This design was run with a modified .lib file in place of the original IHP SG13G2 PDK's. Gate delays, capacitances and power were changed (see the excerpt below), so these are not the results of the original IHP SG13G2. The PDK's .lef, .gds and wire RC files are unchanged.

**src/rtl/reg_rw_pkg.sv**
```systemverilog
// Shared defaults and types for the reg_rw control/status register file.
// Optional feature macro used by reg_rw: REG_RW_RD_VALID_EN.
package reg_rw_pkg;

  localparam int unsigned DATA_W_DEF = 32'd8;
  localparam int unsigned ADDR_W_DEF = 32'd3;
  localparam int unsigned DEPTH_DEF  = 32'd8;
  localparam logic [DATA_W_DEF-1:0] RST_VAL_DEF = 8'h00;

  typedef logic [DATA_W_DEF-1:0] data_t;
  typedef logic [ADDR_W_DEF-1:0] addr_t;

endpackage

```
**src/rtl/reg_rw.sv**
```systemverilog
// Register file: DEPTH x DATA_W flops, shared write/read address, registered read.
// Define REG_RW_RD_VALID_EN to add o_rd_valid, a registered copy of i_rd_en.
module reg_rw
  import reg_rw_pkg::*;
#(
  parameter int unsigned DATA_W = DATA_W_DEF,
  parameter int unsigned ADDR_W = ADDR_W_DEF,
  parameter int unsigned DEPTH  = DEPTH_DEF,
  parameter logic [DATA_W-1:0] RST_VAL = DATA_W'(RST_VAL_DEF)
) (
  input  logic              i_clk,
  input  logic              i_rstn,
  input  logic              i_wr_en,
  input  logic              i_rd_en,
  input  logic [ADDR_W-1:0] i_wrAddr,
  input  logic [DATA_W-1:0] i_wrData,
`ifdef REG_RW_RD_VALID_EN
  output logic              o_rd_valid,
`endif
  output logic [DATA_W-1:0] o_Data
);

  logic [DATA_W-1:0] regs_s [DEPTH];
  logic [DEPTH-1:0]  wr_sel_s;
  logic [DATA_W-1:0] rd_mux_s;
  logic              hit_s;
  logic [DATA_W-1:0] rd_data_s;

  // Per-register write decode and storage; an X address never matches a known index.
  for (genvar g = 0; g < DEPTH; g++) begin : g_reg
    logic [DATA_W-1:0] q_r;

    assign wr_sel_s[g] = i_wr_en && (i_wrAddr == ADDR_W'(g));

    // Storage flop for register g.
    always_ff @(posedge i_clk or negedge i_rstn) begin
      if (!i_rstn) begin
        q_r <= RST_VAL;
      end else if (wr_sel_s[g]) begin
        q_r <= i_wrData;
      end else begin
        q_r <= q_r;
      end
    end

    assign regs_s[g] = q_r;
  end

  // Read mux; hit_s flags an implemented address so out-of-range reads return RST_VAL.
  always_comb begin
    rd_mux_s = RST_VAL;
    hit_s    = 1'b0;
    for (int i = 0; i < int'(DEPTH); i++) begin
      rd_mux_s = (i_wrAddr == ADDR_W'(i)) ? regs_s[i] : rd_mux_s;
      hit_s    = (i_wrAddr == ADDR_W'(i)) ? 1'b1      : hit_s;
    end
  end

  // Write-first: a same-cycle write to the read address bypasses the register.
  always_comb begin
    rd_data_s = RST_VAL;
    if (!hit_s) begin
      rd_data_s = RST_VAL;
    end else if (i_wr_en) begin
      rd_data_s = i_wrData;
    end else begin
      rd_data_s = rd_mux_s;
    end
  end

  // Read data register; holds its value when no read is issued.
  always_ff @(posedge i_clk or negedge i_rstn) begin
    if (!i_rstn) begin
      o_Data <= RST_VAL;
    end else if (i_rd_en) begin
      o_Data <= rd_data_s;
    end else begin
      o_Data <= o_Data;
    end
  end

`ifdef REG_RW_RD_VALID_EN
  // Marks the cycles in which o_Data was loaded by a read, including out-of-range reads.
  always_ff @(posedge i_clk or negedge i_rstn) begin
    if (!i_rstn) begin
      o_rd_valid <= 1'b0;
    end else begin
      o_rd_valid <= i_rd_en;
    end
  end
`endif

endmodule

```
**config.mk**
```make
export PLATFORM = ihp-sg13g2
export DESIGN_NAME = reg_rw
export DESIGN_NICKNAME = d
export VERILOG_FILES = /design/src/rtl/reg_rw_pkg.sv /design/src/rtl/reg_rw.sv
export SDC_FILE = /design/constraint.sdc
export NUM_CORES = 1
export LEC_CHECK = 0
export BUFFER_PORTS_ARGS = -buffer_cell sg13g2_buf_2
export CAP_MARGIN = 20
export CORE_UTILIZATION = 40
export DETAILED_ROUTE_END_ITERATION = 12
export GPL_TIMING_DRIVEN = 0
export LIB_FILES = /design/modified/sg13g2_stdcell_typ_1p20V_25C.lib
export PLACE_DENSITY = 0.72
export SYNTH_ARGS = -nofsm -noshare
export SYNTH_HDL_FRONTEND = slang
export SYNTH_SLANG_ARGS = --single-unit
export TNS_END_PERCENT = 30
```
**constraint.sdc**
```tcl
create_clock -name i_clk -period 0.8 [get_ports i_clk]
set_input_delay 0.08 -clock i_clk [delete_from_list [all_inputs] [get_ports i_clk]]
set_output_delay 0.08 -clock i_clk [all_outputs]
set_load 0.005 [all_outputs]
```
**ihp-sg13g2_excerpts/config.mk**
```make
# From ihp-sg13g2/config.mk (excerpt)
# The design's config.mk overrides what is set with ?=.
export DONT_USE_CELLS += \
sg13g2_lgcp_1 \
sg13g2_sighold \
sg13g2_slgcp_1 \
sg13g2_dfrbp_2
export CORE_MARGIN ?= 17.5
export PLACE_DENSITY ?= 0.65
export MIN_ROUTING_LAYER    ?= Metal2
export MAX_ROUTING_LAYER    ?= Metal5
```
**ihp-sg13g2_excerpts/tech.lef**
```lef
# From ihp-sg13g2/lef/sg13g2_tech.lef (excerpt)
LAYER Metal2
  TYPE ROUTING ;
  DIRECTION VERTICAL ;
  PITCH 0.48 ;
  WIDTH 0.20 ;
END Metal2
LAYER Metal3
  TYPE ROUTING ;
  DIRECTION HORIZONTAL ;
  PITCH 0.42 ;
  WIDTH 0.20 ;
END Metal3
LAYER Metal4
  TYPE ROUTING ;
  DIRECTION VERTICAL ;
  PITCH 0.48 ;
  WIDTH 0.20 ;
END Metal4
LAYER Metal5
  TYPE ROUTING ;
  DIRECTION HORIZONTAL ;
  PITCH 0.42 ;
  WIDTH 0.20 ;
END Metal5
# From ihp-sg13g2/lef/sg13g2_stdcell.lef (excerpt)
SITE CoreSite
  CLASS CORE ;
  SIZE 0.48 BY 3.78 ;
END CoreSite
```
**ihp-sg13g2_excerpts/setRC.tcl**
```tcl
# From ihp-sg13g2/setRC.tcl (excerpt)
# Resistance in kohm and capacitance in pF, per um of wire. Final timing uses extracted values instead.
set_layer_rc -layer Metal2 -resistance 2.53519E-03 -capacitance 1.69121E-04
set_layer_rc -layer Metal3 -resistance 1.54329E-03 -capacitance 1.82832E-04
set_layer_rc -layer Metal4 -resistance 6.31424E-04 -capacitance 1.66454E-04
set_layer_rc -layer Metal5 -resistance 6.84051E-04 -capacitance 8.57431E-05
set_wire_rc -signal -resistance 2.07259E-03 -capacitance 1.73072E-04
set_wire_rc -clock -resistance 2.48603E-03 -capacitance 1.44812E-04
```
**ihp-sg13g2_excerpts/modified/cells.lib**
```liberty
/* modified .lib (not the original values) */
/* Excerpt of the modified library that the flow read. Cells: for some kinds of gate, the type with
   the most total area after synthesis (run 1). Some cells of the worst setup path after synthesis
   (run 1) are included. Delay tables are given for some arcs of that path, cut to the rows and
   columns near its slews and loads. Where several tables fit an arc's edges, the slowest sets its
   delay; tables that set no delay on this path are left out. Further tables are examples, with
   their first few index points only. Other cells, attributes and tables are omitted. */
/* /design/modified/sg13g2_stdcell_typ_1p20V_25C.lib (modified) */
library (sg13g2_stdcell_typ_1p20V_25C) {
  delay_model : table_lookup;
  capacitive_load_unit (1,pf);
  leakage_power_unit : "1pW";
  time_unit : "1ns";
  voltage_unit : "1V";
  input_threshold_pct_fall : 50;
  input_threshold_pct_rise : 50;
  nom_voltage : 1.2;
  output_threshold_pct_fall : 50;
  output_threshold_pct_rise : 50;
  slew_lower_threshold_pct_fall : 20;
  slew_lower_threshold_pct_rise : 20;
  slew_upper_threshold_pct_fall : 80;
  slew_upper_threshold_pct_rise : 80;
  power_lut_template (POWER_7x7ds1) {
    variable_1 : input_transition_time;
    variable_2 : total_output_net_capacitance;
  }
  lu_table_template (TIMING_DELAY_7x7ds1) {
    variable_1 : input_net_transition;
    variable_2 : total_output_net_capacitance;
  }
  power_lut_template (passive_POWER_7x1ds1) {
    variable_1 : input_transition_time;
  }
  cell (sg13g2_a21oi_1) {
    area : 9.072;
    cell_leakage_power : 136.228;
    pin (Y) {
      direction : "output";
      function : "!((A1*A2)+B1)";
      timing () {
        related_pin : "A1";
        timing_sense : negative_unate;
        timing_type : combinational;
        cell_rise (TIMING_DELAY_7x7ds1) {
          index_1 ("0.0186, 0.0966, 0.174");
          index_2 ("0.001, 0.0234, 0.039");
          values ( \
            "0.0426883, 0.16262, 0.24455", \
            "0.0661095, 0.192157, 0.274473", \
            "0.0789303, 0.216991, 0.300355" \
          );
        }
      }
    }
    pin (A1) {
      direction : "input";
      capacitance : 0.00382768;
    }
    pin (A2) {
      direction : "input";
      capacitance : 0.00387285;
    }
    pin (B1) {
      direction : "input";
      capacitance : 0.00365543;
    }
  }
  cell (sg13g2_and2_1) {
    area : 9.072;
    cell_leakage_power : 114.216;
    pin (X) {
      direction : "output";
      function : "(A*B)";
      timing () {
        related_pin : "A";
        timing_sense : positive_unate;
        timing_type : combinational;
        cell_rise (TIMING_DELAY_7x7ds1) {
          index_1 ("0.0186, 0.0966");
          index_2 ("0.001, 0.0234");
          values ( \
            "0.0477342, 0.097259", \
            "0.0709108, 0.121136" \
          );
        }
      }
    }
    pin (A) {
      direction : "input";
      capacitance : 0.00261884;
    }
    pin (B) {
      direction : "input";
      capacitance : 0.0026122;
    }
  }
  cell (sg13g2_buf_16) {
    area : 45.36;
    cell_leakage_power : 1440.81;
    pin (X) {
      direction : "output";
      function : "A";
    }
    pin (A) {
      direction : "input";
      capacitance : 0.0204599;
    }
  }
  cell (sg13g2_buf_2) {
    area : 9.072;
    pin (X) {
      direction : "output";
      function : "A";
      timing () {
        related_pin : "A";
        timing_sense : positive_unate;
        timing_type : combinational;
        cell_fall (TIMING_DELAY_7x7ds1) {
          index_1 ("0.0186, 0.0966");
          index_2 ("0.001, 0.0468");
          values ( \
            "0.0543325, 0.109086", \
            "0.0866225, 0.142533" \
          );
        }
      }
    }
    pin (A) {
      direction : "input";
      capacitance : 0.00314311;
    }
  }
  cell (sg13g2_buf_4) {
    area : 14.5152;
    pin (X) {
      direction : "output";
      function : "A";
      timing () {
        related_pin : "A";
        timing_sense : positive_unate;
        timing_type : combinational;
        cell_fall (TIMING_DELAY_7x7ds1) {
          index_1 ("0.0186, 0.0966");
          index_2 ("0.001, 0.0936, 0.156");
          values ( \
            "0.0555757, 0.112715, 0.144233", \
            "0.0888621, 0.146899, 0.178556" \
          );
        }
      }
    }
    pin (A) {
      direction : "input";
      capacitance : 0.00444258;
    }
  }
  cell (sg13g2_dfrbpq_1) {
    area : 48.9888;
    cell_leakage_power : 847.457;
    pin (Q) {
      direction : "output";
      function : "IQ";
      timing () {
        related_pin : "CLK";
        timing_sense : non_unate;
        timing_type : rising_edge;
        cell_rise (TIMING_DELAY_7x7ds1) {
          index_1 ("0.0186, 0.0966");
          index_2 ("0.001, 0.0234, 0.039");
          values ( \
            "0.0953503, 0.135149, 0.161572", \
            "0.118269, 0.158418, 0.184912" \
          );
        }
      }
    }
    pin (CLK) {
      direction : "input";
      capacitance : 0.00252041;
      internal_power () {
        rise_power (passive_POWER_7x1ds1) {
          index_1 ("0.0186, 0.0966");
          values ( \
            "0.00718042, 0.00692933" \
          );
        }
      }
    }
    pin (D) {
      direction : "input";
      capacitance : 0.00129185;
    }
    pin (RESET_B) {
      direction : "input";
      capacitance : 0.00462886;
    }
    ff (IQ,IQN) {
      clear : "RESET_B'";
      clocked_on : "CLK";
      next_state : "D";
    }
  }
  cell (sg13g2_inv_1) {
    area : 5.4432;
    cell_leakage_power : 107.735;
    pin (Y) {
      direction : "output";
      function : "!(A)";
      timing () {
        related_pin : "A";
        timing_sense : negative_unate;
        timing_type : combinational;
        cell_rise (TIMING_DELAY_7x7ds1) {
          index_1 ("0.0186, 0.0966");
          index_2 ("0.001, 0.0234");
          values ( \
            "0.0141896, 0.0585789", \
            "0.027485, 0.0878915" \
          );
        }
      }
    }
    pin (A) {
      direction : "input";
      capacitance : 0.00289612;
    }
  }
  cell (sg13g2_mux2_1) {
    area : 18.144;
    cell_leakage_power : 428.63;
    pin (X) {
      direction : "output";
      function : "(!S*A0)+(S*A1)";
      timing () {
        related_pin : "S";
        timing_sense : negative_unate;
        timing_type : combinational;
        when : "(A0 * !A1)";
        cell_fall (TIMING_DELAY_7x7ds1) {
          index_1 ("0.0966, 0.174, 0.3294");
          index_2 ("0.001, 0.0234, 0.039");
          values ( \
            "0.141033, 0.195158, 0.224882", \
            "0.158478, 0.212505, 0.242352", \
            "0.183501, 0.237606, 0.26737" \
          );
        }
      }
      internal_power () {
        related_pin : "S";
        rise_power (POWER_7x7ds1) {
          index_1 ("0.0186, 0.0966");
          index_2 ("0.001, 0.0234, 0.039");
          values ( \
            "0.00744295, 0.00775504, 0.00777759", \
            "0.00736805, 0.00766432, 0.00771221" \
          );
        }
      }
    }
    pin (A0) {
      direction : "input";
      capacitance : 0.00300299;
    }
    pin (A1) {
      direction : "input";
      capacitance : 0.00311538;
    }
    pin (S) {
      direction : "input";
      capacitance : 0.00545433;
    }
  }
  cell (sg13g2_nand3b_1) {
    area : 12.7008;
    cell_leakage_power : 216.584;
    pin (Y) {
      direction : "output";
      function : "!(!A_N*B*C)";
      timing () {
        related_pin : "A_N";
        timing_sense : positive_unate;
        timing_type : combinational;
        cell_rise (TIMING_DELAY_7x7ds1) {
          index_1 ("0.0186, 0.0966");
          index_2 ("0.001, 0.0234");
          values ( \
            "0.0609478, 0.132645", \
            "0.0980652, 0.170465" \
          );
        }
      }
      internal_power () {
        related_pin : "C";
        rise_power (POWER_7x7ds1) {
          index_1 ("0.0186, 0.0966");
          index_2 ("0.001, 0.0234");
          values ( \
            "0.00180303, 0.00181558", \
            "0.0016523, 0.00173901" \
          );
        }
      }
    }
    pin (A_N) {
      direction : "input";
      capacitance : 0.00195585;
    }
    pin (B) {
      direction : "input";
      capacitance : 0.00261632;
    }
    pin (C) {
      direction : "input";
      capacitance : 0.00263106;
    }
  }
  cell (sg13g2_nor2b_1) {
    area : 9.072;
    cell_leakage_power : 212.321;
    pin (Y) {
      direction : "output";
      function : "!(A+!B_N)";
    }
    pin (A) {
      direction : "input";
      capacitance : 0.00295271;
    }
    pin (B_N) {
      direction : "input";
      capacitance : 0.00228859;
    }
  }
  cell (sg13g2_nor3_2) {
    area : 16.3296;
    pin (Y) {
      direction : "output";
      function : "!(A+B+C)";
      timing () {
        related_pin : "A";
        timing_sense : negative_unate;
        timing_type : combinational;
        cell_rise (TIMING_DELAY_7x7ds1) {
          index_1 ("0.0186, 0.0966, 0.174");
          index_2 ("0.001, 0.0468");
          values ( \
            "0.0467797, 0.183924", \
            "0.0635766, 0.202254", \
            "0.0735492, 0.216817" \
          );
        }
      }
    }
    pin (A) {
      direction : "input";
      capacitance : 0.00581729;
    }
    pin (B) {
      direction : "input";
      capacitance : 0.00580932;
    }
    pin (C) {
      direction : "input";
      capacitance : 0.00562757;
    }
  }
  cell (sg13g2_o21ai_1) {
    area : 9.072;
    cell_leakage_power : 153.234;
    pin (Y) {
      direction : "output";
      function : "!((A1+A2)*B1)";
      timing () {
        related_pin : "A1";
        timing_sense : negative_unate;
        timing_type : combinational;
        cell_rise (TIMING_DELAY_7x7ds1) {
          index_1 ("0.0186, 0.0966");
          index_2 ("0.001, 0.0234, 0.039");
          values ( \
            "0.0668415, 0.223627, 0.330984", \
            "0.0953483, 0.256032, 0.363672" \
          );
        }
      }
    }
    pin (A1) {
      direction : "input";
      capacitance : 0.0030344;
    }
    pin (A2) {
      direction : "input";
      capacitance : 0.00300654;
    }
    pin (B1) {
      direction : "input";
      capacitance : 0.00288867;
    }
  }
  cell (sg13g2_or3_1) {
    area : 12.7008;
    cell_leakage_power : 107.292;
    pin (X) {
      direction : "output";
      function : "(A+B+C)";
      timing () {
        related_pin : "A";
        timing_sense : positive_unate;
        timing_type : combinational;
        cell_rise (TIMING_DELAY_7x7ds1) {
          index_1 ("0.0186, 0.0966");
          index_2 ("0.001, 0.0234, 0.039");
          values ( \
            "0.0587463, 0.120299, 0.160075", \
            "0.0959522, 0.157864, 0.197604" \
          );
        }
      }
    }
    pin (A) {
      direction : "input";
      capacitance : 0.00324279;
    }
    pin (B) {
      direction : "input";
      capacitance : 0.00315954;
    }
    pin (C) {
      direction : "input";
      capacitance : 0.00300385;
    }
  }
}
```
(results with the modified .lib)
After elaboration in Yosys (flattened, before gate mapping)

Index checks and enable logic that the tools add are counted.

Flip-flop bits (word level): 72
Input port bits: 15
Output and inout port bits: 8
Word-level logic and storage cells: 43

Equal/unequal tests: 7
Muxes and demuxes: 18
Reductions and logical operators: 9

Operator list:

| operator           | count |
|---|---|
| $mux 8             | 10 |
| $eq 3x3->1 const B | 4 |
| $logic_and 1x1->1  | 8 |
| $mux 1             | 8 |
| $eq 3x2->1 const B | 2 |
| $eq 3x1->1 const B | 1 |
| $logic_not 3->1    | 1 |

Longest topological paths before layout

Gate-level depths: netlist (run 1).

Word-level depth: 11
Mapped depth: 6
Mapped depth without buffers: 4

Least setup slack after synthesis (run 1)

No wires, ideal clock.

Path type: input port to flip-flop
From: input i_wrAddr[0]
To: register g_reg[4].q_r[0]
Library setup time: 73 ps
Data arrival time: 602 ps
Data required time: 727 ps
Path slack: 125 ps
Stages on the path: 4
Buffers on the path: 2
Cell sequence: buf_4 -> buf_2 -> nor3_2 -> mux2_1

Longest elaborated chain between the ends: 2

RTL lines:

| item                   | RTL line     | text |
|---|---|---|
| start: declaration     | reg_rw.sv:15 | `input logic [ADDR_W-1:0] i_wrAddr,` |
| $eq 3x3->1             | reg_rw.sv:33 | `assign wr_sel_s[g] = i_wr_en && (i_wrAddr == ADDR_W'(g));` |
| $logic_and 1x1->1      | reg_rw.sv:33 |  |
| end signal: assignment | reg_rw.sv:40 | `q_r <= i_wrData;` |
| end signal: assignment | reg_rw.sv:42 | `q_r <= q_r;` |
| end: declaration       | reg_rw.sv:31 | `logic [DATA_W-1:0] q_r;` |

No other way between the ends.
A chain may end at the register's enable or synchronous reset.

Worst setup path in the final report (run 1)

From: input i_wrAddr[2]
To: register o_Data[6]

Longest elaborated chain between the ends: 11
Elaborated cells between the ends (all ways): 26
Those cells by class: 7 x eq/ne; 18 x mux; 1 x reduce/logical

RTL lines:

| item                   | RTL line                   | text |
|---|---|---|
| $logic_not 3->1        | reg_rw.sv:54, reg_rw.sv:55 |  |
| $mux 8 (8 in a row)    | reg_rw.sv:54               | `rd_mux_s = (i_wrAddr == ADDR_W'(i)) ? regs_s[i] : rd_mux_s;` |
| $mux 8                 | reg_rw.sv:64               | `end else if (i_wr_en) begin` |
| $mux 8 *               | reg_rw.sv:62               | `if (!hit_s) begin` |
| end signal: assignment | reg_rw.sv:76               | `o_Data <= rd_data_s;` |
| end signal: assignment | reg_rw.sv:78               | `o_Data <= o_Data;` |
| end: declaration       | reg_rw.sv:20               | `output logic [DATA_W-1:0] o_Data` |

Mark *: on every way between the ends. The rest lies on a longest branch, timed or not.

The excerpt's cells in the synthesized netlist (run 1)

Instances and area:

| library cell                  | count | total area (µm²) |
|---|---|---|
| dfrbpq_1                      | 72    | 3,527.2 |
| mux2_1                        | 75    | 1,360.8 |
| nand3b_1                      | 14    | 177.8 |
| o21ai_1                       | 18    | 163.3 |
| a21oi_1                       | 12    | 108.9 |
| buf_16                        | 2     | 90.7 |
| nor2b_1                       | 7     | 63.5 |
| buf_4                         | 4     | 58.1 |
| buf_2                         | 6     | 54.4 |
| and2_1                        | 3     | 27.2 |
| nor3_2                        | 1     | 16.3 |
| or3_1                         | 1     | 12.7 |
| inv_1                         | 2     | 10.9 |
| types not in the excerpt (15) | 57    | 642.1 |
| total                         | 274   | 6,313.9 |

Slew, load and delay along the worst setup path after synthesis (run 1)

No wires, ideal clock.

Path type: input port to flip-flop
Input arrival: 0.0800 ns

Arc by arc:

| library cell | pins | edges      | input transition (ns) | load capacitance (pF) | arc delay (ns) |
|---|---|---|---|---|---|
| buf_4        | A->X | fall->fall | 0.0000                | 0.0300                | 0.0655 |
| buf_2        | A->X | fall->fall | 0.0329                | 0.0391                | 0.1060 |
| nor3_2       | A->Y | fall->rise | 0.0632                | 0.0440                | 0.1861 |
| mux2_1       | S->X | rise->fall | 0.2047                | 0.0013                | 0.1641 |

Data arrival time: 0.6017 ns
Data required time: 0.7271 ns
Path slack: 0.1254 ns

(results with the modified .lib)
==> metrics.md, run 1 <==
| Metric | Value |
|---|---|
| Status | `finished, violations left` |
| Violated checks | `max-fanout violations` |
| Crit path max fanout | `8` |
| Num Clock Sinks | `72` |
| Initial Utilization | `41.7%` |
| CTS tree | `done` |
| Top cell by count, worst path | `buf_2` |
| Mapped Avg Cell Area | `23.0 µm²` |
| Placed instance count | `328` |
| Cells after Synth | `274` |
| CTS Buffer Depth | `2` |
| PD cells | `986 mW/mm²` |
| DP Wirelength | `8960 µm` |
| Area contributors post-synth | `dfrbpq_1, mux2_1, nand3b_1` |
| VDD IR max | `0.00803 V` |
| Max Freq | `1370 MHz` |
| Worst setup SP type | `primary input` |
| RD Place Congestion | `0.456` |
| Worst reg-to-reg path cell count | `3` |
| Critical R2R Capture | `o_Data[6]` |
| Die Ht | `161 µm` |
| Yosys top cell area share | `55.9%` |
| Die width | `161 µm` |
| Clk Latency, worst-skew pair | `0.32 ns` |
| CP Capture Type | `register` |
| Grt Metal4 use | `0%` |
| Most frequent cell after synthesis | `mux2_1` |
| Max Slew Vio Count | `0` |
| Hold path endpoint | `o_Data[7]` |
| # DRC | `0` |
| Nets | `376` |
| WP buf/inv | `4` |
| DIE AREA | `0.0258 mm²` |
| Required @ worst endpoint | `1.03 ns` |
| CP cell instances | `buf_16 -> buf_2 -> buf_4 -> buf_2 -> mux2_1 -> a221oi_1 -> a21oi_1` |
| Clock-pin transition on the worst setup and hold timing paths | `0.03 ns` |
| Initial antenna violation count | `0` |
| Final setup viols | `0` |
| Yosys cell types | `28` |
| Synth warnings | `1` |
| Slowest CP cell | `a221oi_1` |
| Worst hold path type | `primary input to register` |
| Fin crit share | `91.6%` |
| Fin. Hold Viols | `0` |
| Post-Syn Area | `0.00631 mm²` |
| Grt Metal2 use | `16.6%` |
| Min Tclk post-route | `0.733 ns` |
| Register area | `0.00353 mm²` |
| Tot Pwr | `0.00732 W` |
| Layout area overhead | `17.7%` |
| Slowest stage delay, CP | `0.18 ns` |
| Row cnt | `32` |
| Sequential share of the synthesized area | `55.9%` |
| # diodes | `0` |
| First-pass GRT wire length | `19100 µm` |
| Iteration-0 DRC Markers | `184` |
| Worst Skew | `0.00658 ns` |
| RSZ-0062 raised after global routing | `false` |
| Wirelength per Cell | `34.1 µm` |
| Vias | `2504` |
| CORE AREA | `0.0152 mm²` |
| Filler cells | `836` |
| Hold wc startpoint | `i_wrData[7]` |
| H-tree depth | `4` |
| Area of the multi-input gates | `0.00253 mm²` |
| Slew headroom | `89.5%` |
| Share of layout cells above drive strength 1 | `18.8%` |
| Critical Path Stages | `7` |
| Leak | `830 nW` |
| Max-fanout violation count | `1` |
| RR Startpoint | `g_reg[3].q_r[6]` |
| GRT Total Usage | `6.85%` |
| Predominant post-synthesis flop cell | `dfrbpq_1` |
| Worst Path Arrival | `0.97 ns` |
| Gr busiest metal | `Metal2` |
| CTS buffer count | `17` |
| Post-synth top area cell | `dfrbpq_1` |
| Clock root buffer | `buf_4` |
| Non-filler cells, final | `367` |
| Tapcell Cnt | `0` |
| Synth Net Count | `289` |
| Number of global-route vias before repair | `2706` |
| Worst R2R Setup Slack | `0.24 ns` |
| IO Pins | `23` |
| Worst slew pin tran | `0.263 ns` |
| Largest net degree at the start of global routing | `17` |
| First-pass detailed-route iteration total | `4` |
| I/O Buffers | `20` |
| WS Path Type | `primary input to register` |
| Worst Hold Depth | `4` |
| DRT antenna net count | `0` |
| Total gr overflow | `0` |
| Via-to-Cell Ratio | `6.82` |
| Max-cap violations | `0` |
| Most frequent cells after synthesis | `mux2_1, dfrbpq_1, o21ai_1, nand2b_1, nand3b_1` |
| Cell family with the largest share of critical-path delay | `buffers and inverters` |
| Metal3 usage | `11.4%` |
| Flops & latches, synth | `72` |
| Final wirelength | `12500 µm` |
worst max path at each step:
| stage | startpoint | to | slack, ns |
|---|---|---|---|
| floorplan | i_wrAddr[0] | g_reg[4].q_r[0] | 0.13 |
| global placement | i_wrAddr[0] | g_reg[4].q_r[3] | -0.15 |
| detailed placement | i_wrAddr[2] | g_reg[4].q_r[3] | -0.51 |
| CTS | i_wrAddr[0] | o_Data[6] | 0.02 |
| global route | i_wrAddr[2] | o_Data[6] | 0.01 |
| finish | i_wrAddr[2] | o_Data[6] | 0.07 |
cell usage in the layout (no fill, tap or decap):
| cell type | synthesis | final |
|---|---|---|
| inv_1 | 2 | 2 |
| nor2_2 | 4 | 4 |
| nand2b_1 | 14 | 14 |
| a21oi_1 | 12 | 12 |
| nand3_1 | 3 | 3 |
| nand2_1 | 8 | 8 |
| nand3b_1 | 14 | 14 |
| and2_1 | 3 | 3 |
| o21ai_1 | 18 | 18 |
| buf_2 | 6 | 34 |
| buf_4 | 4 | 5 |
| nand4_1 | 2 | 2 |
| nand2b_2 | 2 | 2 |
| a22oi_1 | 5 | 5 |
| dfrbpq_1 | 72 | 72 |
| buf_8 | 1 | 20 |
| a221oi_1 | 6 | 6 |
| nor2b_1 | 7 | 7 |
| nor3_2 | 1 | 1 |
| a21o_1 | 3 | 3 |
| buf_1 | 2 | 39 |
| or2_1 | 1 | 1 |
| buf_16 | 2 | 2 |
| nand2_2 | 1 | 1 |
| mux4_1 | 2 | 2 |
| dlygate4sd3_1 | 0 | 8 |
| or3_1 | 1 | 1 |
| mux2_1 | 75 | 75 |
| nor2_1 | 3 | 3 |
where the power goes:
group | switching, W | internal, W
clock network | 0.000982 | 0.00133
registers | 0.000265 | 0.00376
logic | 0.000437 | 0.000554
total | 0.00168 | 0.00564
worst reg2reg max path, delay by kind of cell (launching register included):
kind	cells	stage delay, ns
muxes	1	0.11
DFF	1	0.11
AOI/OAI and AO/OA	2	0.27
sequential cells by signal, summed over array words and instances (netlist names):
name	cells
o_Data	8
g.q_r	64
layout make-up:
type                       count  area share [%]
timing repair buffer          68            8.96
buffer                        15            3.25
clock buffer                  25            6.06
multi-input combinational    185            34.1
sequential                    72            47.5
inverter                       2           0.147
layer usage:
metal,up-vias,wire [µm]
Metal3,86,5790
Metal2,1177,5950
Metal4,4,731
Metal1,1237,-
Metal5,-,38
logic make-up after synthesis:
| group | after synthesis | share of synthesized area (%) |
|---|---|---|
| flops | 72 | 55.9 |
| compound gates | 44 | 7.15 |
| mux | 77 | 22.8 |
| simple gates | 64 | 10.2 |
| buf+inv | 17 | 3.99 |
what timing repair did:
action	in CTS	in global routing
pin swaps	2	1
gates resized for setup	4	2
setup endpoints to repair	28	10
hold buffers	8	0
setup buffers	5	1
endpoints found under the hold margin	8	0
through the flow:
step / setup WS (ns) / util [%] / cell area, µm² / hold slack, ns / TNS [ns]
finish: 0.0674 / 49.0 / 7430 / 0.0345 / 0
global route: 0.0148 / 49.0 / 7430 / 0.0196 / 0
CTS: 0.0175 / 48.9 / 7400 / 0.0211 / 0
detailed placement: -0.514 / 44.5 / 6740 / 0.206 / -22.06
global placement: -0.146 / 42.9 / 6500 / 0.204 / -10.05
floorplan: 0.125 / - / 6310 / 0.139 / 0
(Power assumes the default switching activity.)
==> inputs of run 2 (changes only) <==
--- a/config.mk
+++ b/config.mk
@@ -5,13 +5,13 @@
 export SDC_FILE = /design/constraint.sdc
 export NUM_CORES = 1
 export LEC_CHECK = 0
-export BUFFER_PORTS_ARGS = -buffer_cell sg13g2_buf_2
 export CAP_MARGIN = 20
 export CORE_UTILIZATION = 40
 export DETAILED_ROUTE_END_ITERATION = 12
+export DONT_BUFFER_PORTS = 1
 export GPL_TIMING_DRIVEN = 0
 export LIB_FILES = /design/modified/sg13g2_stdcell_typ_1p20V_25C.lib
-export PLACE_DENSITY = 0.72
+export PLACE_DENSITY = 0.71
 export SYNTH_ARGS = -nofsm -noshare
 export SYNTH_HDL_FRONTEND = slang
 export SYNTH_SLANG_ARGS = --single-unit
(results with the modified .lib)
==> run 2 against run 1 <==
  * The run ends with negative hold slack, max-fanout violations unresolved
  * Clock power is essentially flat
  * Worst setup slack lost 0.044 ns
  * Count of clock-buffer cells in the layout is the same
  * Clock skew shrank 0.0031 ns
  * Final area shrank 4.2%
  * Critical endpoint unchanged
  * Critical path depth is the same
  * Global-route usage shrank 0.25 points
  * Final cell count shrank 9.5%
==> metrics.md, run 2 (synthesized netlist as in run 1, its figures left out) <==
| Metric | Value |
|---|---|
| Sw frac | `22.6%` |
| Number of global-route vias before repair | `2587` |
| Total gr overflow | `0` |
| Crit path max fanout | `8` |
| PD cells | `1020 mW/mm²` |
| # diodes | `0` |
| CTS Buffer Depth | `2` |
| Initial Utilization | `41.7%` |
| Num Clock Sinks | `72` |
| Max FFs per register | `64` |
| Clock-pin transition on the worst setup and hold timing paths | `0.03 ns` |
| Cell family with the largest share of critical-path delay | `buffers and inverters` |
| I/O Buffers | `0` |
| Most frequent cells in the layout | `mux2_1, dfrbpq_1, buf_1` |
| RD Place Congestion | `0.447` |
| Top cell by count, worst path | `buf_1` |
| Final hold slack | `-0.171 ns` |
| Die Ht | `161 µm` |
| Seq pwr share | `55.6%` |
| Fin. Hold Viols | `72` |
| Max-cap violations | `0` |
| WS Path Type | `primary input to register` |
| Final wirelength | `12200 µm` |
| Worst R2R Setup Slack | `0.17 ns` |
| Die width | `161 µm` |
| Layout area overhead | `12.8%` |
| Initial antenna violation count | `0` |
| Max Freq | `1290 MHz` |
| CTS buffer count | `17` |
| DRT antenna net count | `0` |
| Wirelength per Cell | `36.6 µm` |
| Nets | `341` |
| Worst Skew | `0.00349 ns` |
| Area of the multi-input gates | `0.00253 mm²` |
| First-pass detailed-route iteration total | `4` |
| DIE AREA | `0.0258 mm²` |
| Switching pwr | `0.00164 W` |
| WP buf/inv | `4` |
| Setup TNS | `0 ns` |
| Clock root buffer | `buf_4` |
| CTS tree | `done` |
| Logic pwr share | `12.2%` |
| Worst setup SP type | `primary input` |
| Critical R2R Capture | `o_Data[7]` |
| H-tree depth | `4` |
| Register area | `0.00353 mm²` |
| Most common cell after layout, fill and taps aside | `mux2_1` |
| Iteration-0 DRC Markers | `218` |
| Share of layout cells above drive strength 1 | `13.9%` |
| Required @ worst endpoint | `1.04 ns` |
| Min Tclk post-route | `0.776 ns` |
| Largest registers | `g.q_r: 64 flops, o_Data: 8 flops` |
| Slowest stage delay, CP | `0.21 ns` |
| Max Slew Vio Count | `0` |
| CTS Hold Bufs | `9` |
| Filler cells | `833` |
| Non-filler cells, final | `332` |
| RR Startpoint | `g_reg[3].q_r[7]` |
| Tapcell Cnt | `0` |
| Top reg by flops | `g.q_r` |
| Max-fanout violation count | `1` |
| Largest net degree at the start of global routing | `73` |
| Violated checks | `negative hold slack, max-fanout violations` |
| Cell Int Power | `0.00560 W` |
| Vias | `2374` |
| First-pass GRT wire length | `18600 µm` |
| Fin crit share | `97.0%` |
| Status | `finished, violations left` |
| VDD IR max | `0.0117 V` |
| Worst Path Arrival | `1.02 ns` |
| Clk Latency, worst-skew pair | `0.32 ns` |
| Final setup viols | `0` |
| Worst slew pin tran | `0.242 ns` |
| CP Capture Type | `register` |
| RSZ-0062 raised after global routing | `false` |
| Slowest CP cell | `buf_1` |
| Worst hold path type | `primary input to asynchronous set/reset pin` |
| CP cell instances | `buf_4 -> buf_1 -> buf_2 -> buf_1 -> o21ai_1 -> a221oi_1 -> a21oi_1` |
| Row cnt | `32` |
| IO Pins | `23` |
| Clk pwr share | `32.2%` |
| Placed instance count | `286` |
| Via-to-Cell Ratio | `7.15` |
| Leak | `862 nW` |
| CORE AREA | `0.0152 mm²` |
| DP Wirelength | `7990 µm` |
| # DRC | `0` |
| Slew headroom | `90.3%` |
| Worst reg-to-reg path cell count | `4` |
| GRT Total Usage | `6.60%` |
==> run 2: cell type report <==
type,instances,area share (%)
Clock buffer,25,6.32
Sequential cell,72,49.5
Inverter,2,0.153
Buffer,15,3.39
Timing Repair Buffer,33,4.99
Multi-Input combinational cell,185,35.6
==> run 2: what timing repair did <==
| item | CTS | global route |
|---|---|---|
| endpoints found under the hold margin | 144 | 72 |
| setup endpoints to repair | 29 | 19 |
| setup buffers | 4 | 0 |
| gates resized for setup | 2 | 2 |
| pin swaps | 3 | 0 |
==> run 2: how the worst max path moves through the flow <==
stage | startpoint | to | slack [ns] | depth (start not counted)
after floorplan | i_wrAddr[0] | g_reg[4].q_r[0] | 0.13 | 4
after CTS | i_wrAddr[2] | g_reg[5].q_r[5] | 0.02 | 7
after detailed placement | i_wrAddr[2] | g_reg[4].q_r[7] | -0.52 | 7
final | i_wrAddr[0] | o_Data[6] | 0.02 | 7
after global routing | i_rd_en | o_Data[6] | 0.007 | 5
after global placement | i_wrAddr[0] | g_reg[4].q_r[3] | -0.07 | 4
==> run 2: worst reg2reg max path, stage delays in order, from the launching register on <==
cell and delay [ns]:
dfrbpq_1 0.11, mux2_1 0.10, a221oi_1 0.16, a21o_1 0.11, a21oi_1 0.06
==> run 2: layer usage <==
layer	GRT usage [%]	share of wire [%]	wire, µm
Metal2	15.7	51	6180
Metal3	11.0	47	5670
Metal4	0.193	2.6	312
Metal5	0	0	0
==> run 2: through the flow <==
stage                     utilization [%]  power, W  instance area (µm²)  worst slack, ns  hold WS, ns
after floorplan                         -   0.00461                 6310            0.125        0.139
after global placement               41.7   0.00479                 6310          -0.0723        0.176
after detailed placement             42.2   0.00485                 6400           -0.518        0.177
after CTS                            46.6   0.00726                 7060           0.0182       -0.142
after global routing                 47.0   0.00758                 7120          0.00693       -0.165
final                                47.0   0.00723                 7120           0.0238       -0.171
==> run 2: power by group through the flow <==
stage / sequential, W / combinational (W) / clock (W)
after floorplan: 0.00395 / 0.000655 / 0
after global placement: 0.00403 / 0.000760 / 0
after detailed placement: 0.00404 / 0.000804 / 0
after CTS: 0.00403 / 0.000873 / 0.00236
after global routing: 0.00408 / 0.000977 / 0.00252
final: 0.00402 / 0.000881 / 0.00233
==> inputs of run 3 (changes only) <==
--- a/config.mk
+++ b/config.mk
@@ -6,12 +6,14 @@
 export NUM_CORES = 1
 export LEC_CHECK = 0
 export CAP_MARGIN = 20
-export CORE_UTILIZATION = 40
+export CELL_PAD_IN_SITES_DETAIL_PLACEMENT = 1
+export CELL_PAD_IN_SITES_GLOBAL_PLACEMENT = 1
+export CORE_UTILIZATION = 47
 export DETAILED_ROUTE_END_ITERATION = 12
 export DONT_BUFFER_PORTS = 1
 export GPL_TIMING_DRIVEN = 0
 export LIB_FILES = /design/modified/sg13g2_stdcell_typ_1p20V_25C.lib
-export PLACE_DENSITY = 0.71
+export PLACE_DENSITY = 0.89
 export SYNTH_ARGS = -nofsm -noshare
 export SYNTH_HDL_FRONTEND = slang
 export SYNTH_SLANG_ARGS = --single-unit
(results with the modified .lib)
==> run 3 against run 2 <==
  * The flow still finishes with violations (negative hold slack, max-fanout violations)
  * Sequential power is essentially flat
  * Register-to-register slack gained 0.03 ns
  * Sequential share of layout area shrank 0.31 points
  * First-iteration DRC count shrank 9.6%
  * Clock skew shrank 0.0015 ns
  * Non-clock buffer count grew 2
  * Final cell count grew 0.60%
  * Count of clock-buffer cells in the layout is the same
  * Critical path type unchanged
==> metrics.md, run 3 (synthesized netlist as in run 1, its figures left out) <==
| Metric | Value |
|---|---|
| Status | `finished, violations left` |
| Violated checks | `negative hold slack, max-fanout violations` |
| Fin crit share | `97.6%` |
| Leak | `606 nW` |
| Total gr overflow | `0` |
| CP cell instances | `buf_16 -> buf_2 -> buf_4 -> buf_2 -> mux2_1 -> a221oi_1 -> a21oi_1` |
| Clk Latency, worst-skew pair | `0.32 ns` |
| Iteration-0 DRC Markers | `197` |
| CTS Hold Bufs | `11` |
| # diodes | `0` |
| Row cnt | `30` |
| Slowest CP cell | `a221oi_1` |
| Initial antenna violation count | `0` |
| # DRC | `0` |
| Worst Skew | `0.00201 ns` |
| First-pass GRT wire length | `20400 µm` |
| Cell family with the largest share of critical-path delay | `buffers and inverters` |
| CORE AREA | `0.0131 mm²` |
| Clk pwr share | `32.2%` |
| Final wirelength | `13500 µm` |
| Placed instance count | `286` |
| Clock root buffer | `buf_4` |
| Register area | `0.00353 mm²` |
| WS Path Type | `primary input to register` |
| Most frequent cells in the layout | `mux2_1, dfrbpq_1, buf_1` |
| Seq pwr share | `55.3%` |
| Largest registers | `g.q_r: 64 flops, o_Data: 8 flops` |
| DIE AREA | `0.0228 mm²` |
| Switching pwr | `0.00171 W` |
| WP buf/inv | `4` |
| CP Capture Type | `register` |
| Vias | `2498` |
| RD Place Congestion | `0.479` |
| GRT Total Usage | `8.47%` |
| Via-to-Cell Ratio | `7.48` |
| Filler cells | `770` |
| Setup TNS | `0 ns` |
| Initial Utilization | `48.3%` |
| Top cell by count, worst path | `buf_2` |
| Share of layout cells above drive strength 1 | `14.7%` |
| Max-cap violations | `0` |
| CTS tree | `done` |
| VDD IR max | `0.0182 V` |
| RSZ-0062 raised after global routing | `false` |
| Crit path max fanout | `8` |
| Die width | `151 µm` |
| Sw frac | `23.4%` |
| H-tree depth | `4` |
| DP Wirelength | `8820 µm` |
| Layout area overhead | `13.5%` |
| PD cells | `1020 mW/mm²` |
| Placed instance area | `0.00640 mm²` |
| Wirelength per Cell | `40.4 µm` |
| Worst reg-to-reg path cell count | `4` |
| Tapcell Cnt | `0` |
| Worst Path Arrival | `1.02 ns` |
| CTS Buffer Depth | `2` |
| Non-filler cells, final | `334` |
| Fin. Hold Viols | `72` |
| Worst setup SP type | `primary input` |
| Nets | `343` |
| Worst hold path type | `primary input to asynchronous set/reset pin` |
| Critical Path Stages | `7` |
| Logic pwr share | `12.5%` |
| Clock-pin transition on the worst setup and hold timing paths | `0.03 ns` |
| Cell Int Power | `0.00560 W` |
| Top reg by flops | `g.q_r` |
| Final hold slack | `-0.175 ns` |
| Most common cell after layout, fill and taps aside | `mux2_1` |
| I/O Buffers | `0` |
| Required @ worst endpoint | `1.04 ns` |
| Slowest stage delay, CP | `0.19 ns` |
| Die Ht | `151 µm` |
| Largest net degree at the start of global routing | `73` |
| Slew headroom | `89.9%` |
| Area of the multi-input gates | `0.00254 mm²` |
| Max Freq | `1280 MHz` |
| Max-fanout violation count | `1` |
| Max Slew Vio Count | `0` |
| Worst slew pin tran | `0.252 ns` |
| Max FFs per register | `64` |
| IO Pins | `23` |
| Final instance area | `0.00717 mm²` |
| DRT antenna net count | `0` |
| Number of global-route vias before repair | `2706` |
| Num Clock Sinks | `72` |
| Min Tclk post-route | `0.781 ns` |
| Final setup viols | `0` |
| CTS buffer count | `17` |
| First-pass detailed-route iteration total | `5` |
-- run 3: final timing paths --
| check | startpoint | to | slack (ns) |
|---|---|---|---|
| worst max-delay path | i_wrAddr[2] | o_Data[1] | 0.02 |
| worst min-delay path | i_rstn | o_Data[6] | -0.18 |
| worst min register to register | g_reg[4].q_r[5] | g_reg[4].q_r[5] | 0.21 |
| worst max register to register | g_reg[5].q_r[1] | o_Data[1] | 0.20 |
| max in group asynchronous | i_rstn | o_Data[5] | 0.94 |
| min in group i_clk | i_wr_en | g_reg[5].q_r[1] | 0.03 |
-- run 3: worst register-to-register path: stages (launching register included) --
cell and delay [ns]:
dfrbpq_1 0.11, nand3b_1 0.06, nand2_1 0.08, a221oi_1 0.17, a21oi_1 0.10
-- run 3: what timing repair did --
| item | 4_1_cts | 5_1_grt |
|---|---|---|
| pin swaps | 3 | 0 |
| hold endpoints to repair | 144 | 72 |
| gates cloned | 0 | 0 |
| setup buffers | 4 | 0 |
| gates resized for setup | 3 | 5 |
| setup endpoints to repair | 39 | 9 |
-- run 3: cell type report --
class / count / share of cell area, %
inverter: 2 / 0.152
timing repair buffer: 35 / 5.47
sequential: 72 / 49.2
buffer: 15 / 3.44
multi-input combinational: 185 / 35.4
clock buffer: 25 / 6.28
-- run 3: per-layer routing --
layer | part of all wire (%) | up-vias | global-route usage (%) | wire length, µm
Metal1 | - | 1173 | - | -
Metal2 | 53 | 1260 | 21.8 | 7140
Metal3 | 43 | 65 | 12.9 | 5860
Metal4 | 3.6 | 0 | 0.183 | 492
Metal5 | 0 | - | 0 | 0
-- run 3: power by group through the flow --
| stage | combinational (W) | clock (W) | sequential [W] |
|---|---|---|---|
| 2_1_floorplan | 0.000655 | 0 | 0.00395 |
| 3_3_place_gp | 0.000757 | 0 | 0.00402 |
| 3_5_place_dp | 0.000815 | 0 | 0.00407 |
| 4_1_cts | 0.000894 | 0.00238 | 0.00405 |
| 5_1_grt | 0.00100 | 0.00254 | 0.00410 |
| 6_report | 0.000916 | 0.00235 | 0.00404 |
-- run 3: metrics by stage --
stage | power (W) | hold slack (ns) | util, % | worst slack [ns]
2_1_floorplan | 0.00461 | 0.139 | - | 0.125
3_3_place_gp | 0.00478 | 0.164 | 48.3 | -0.0702
3_5_place_dp | 0.00488 | 0.165 | 49.0 | -0.557
4_1_cts | 0.00732 | -0.161 | 54.3 | 0.0271
5_1_grt | 0.00764 | -0.190 | 54.8 | 0.00466
6_report | 0.00731 | -0.175 | 54.8 | 0.0191
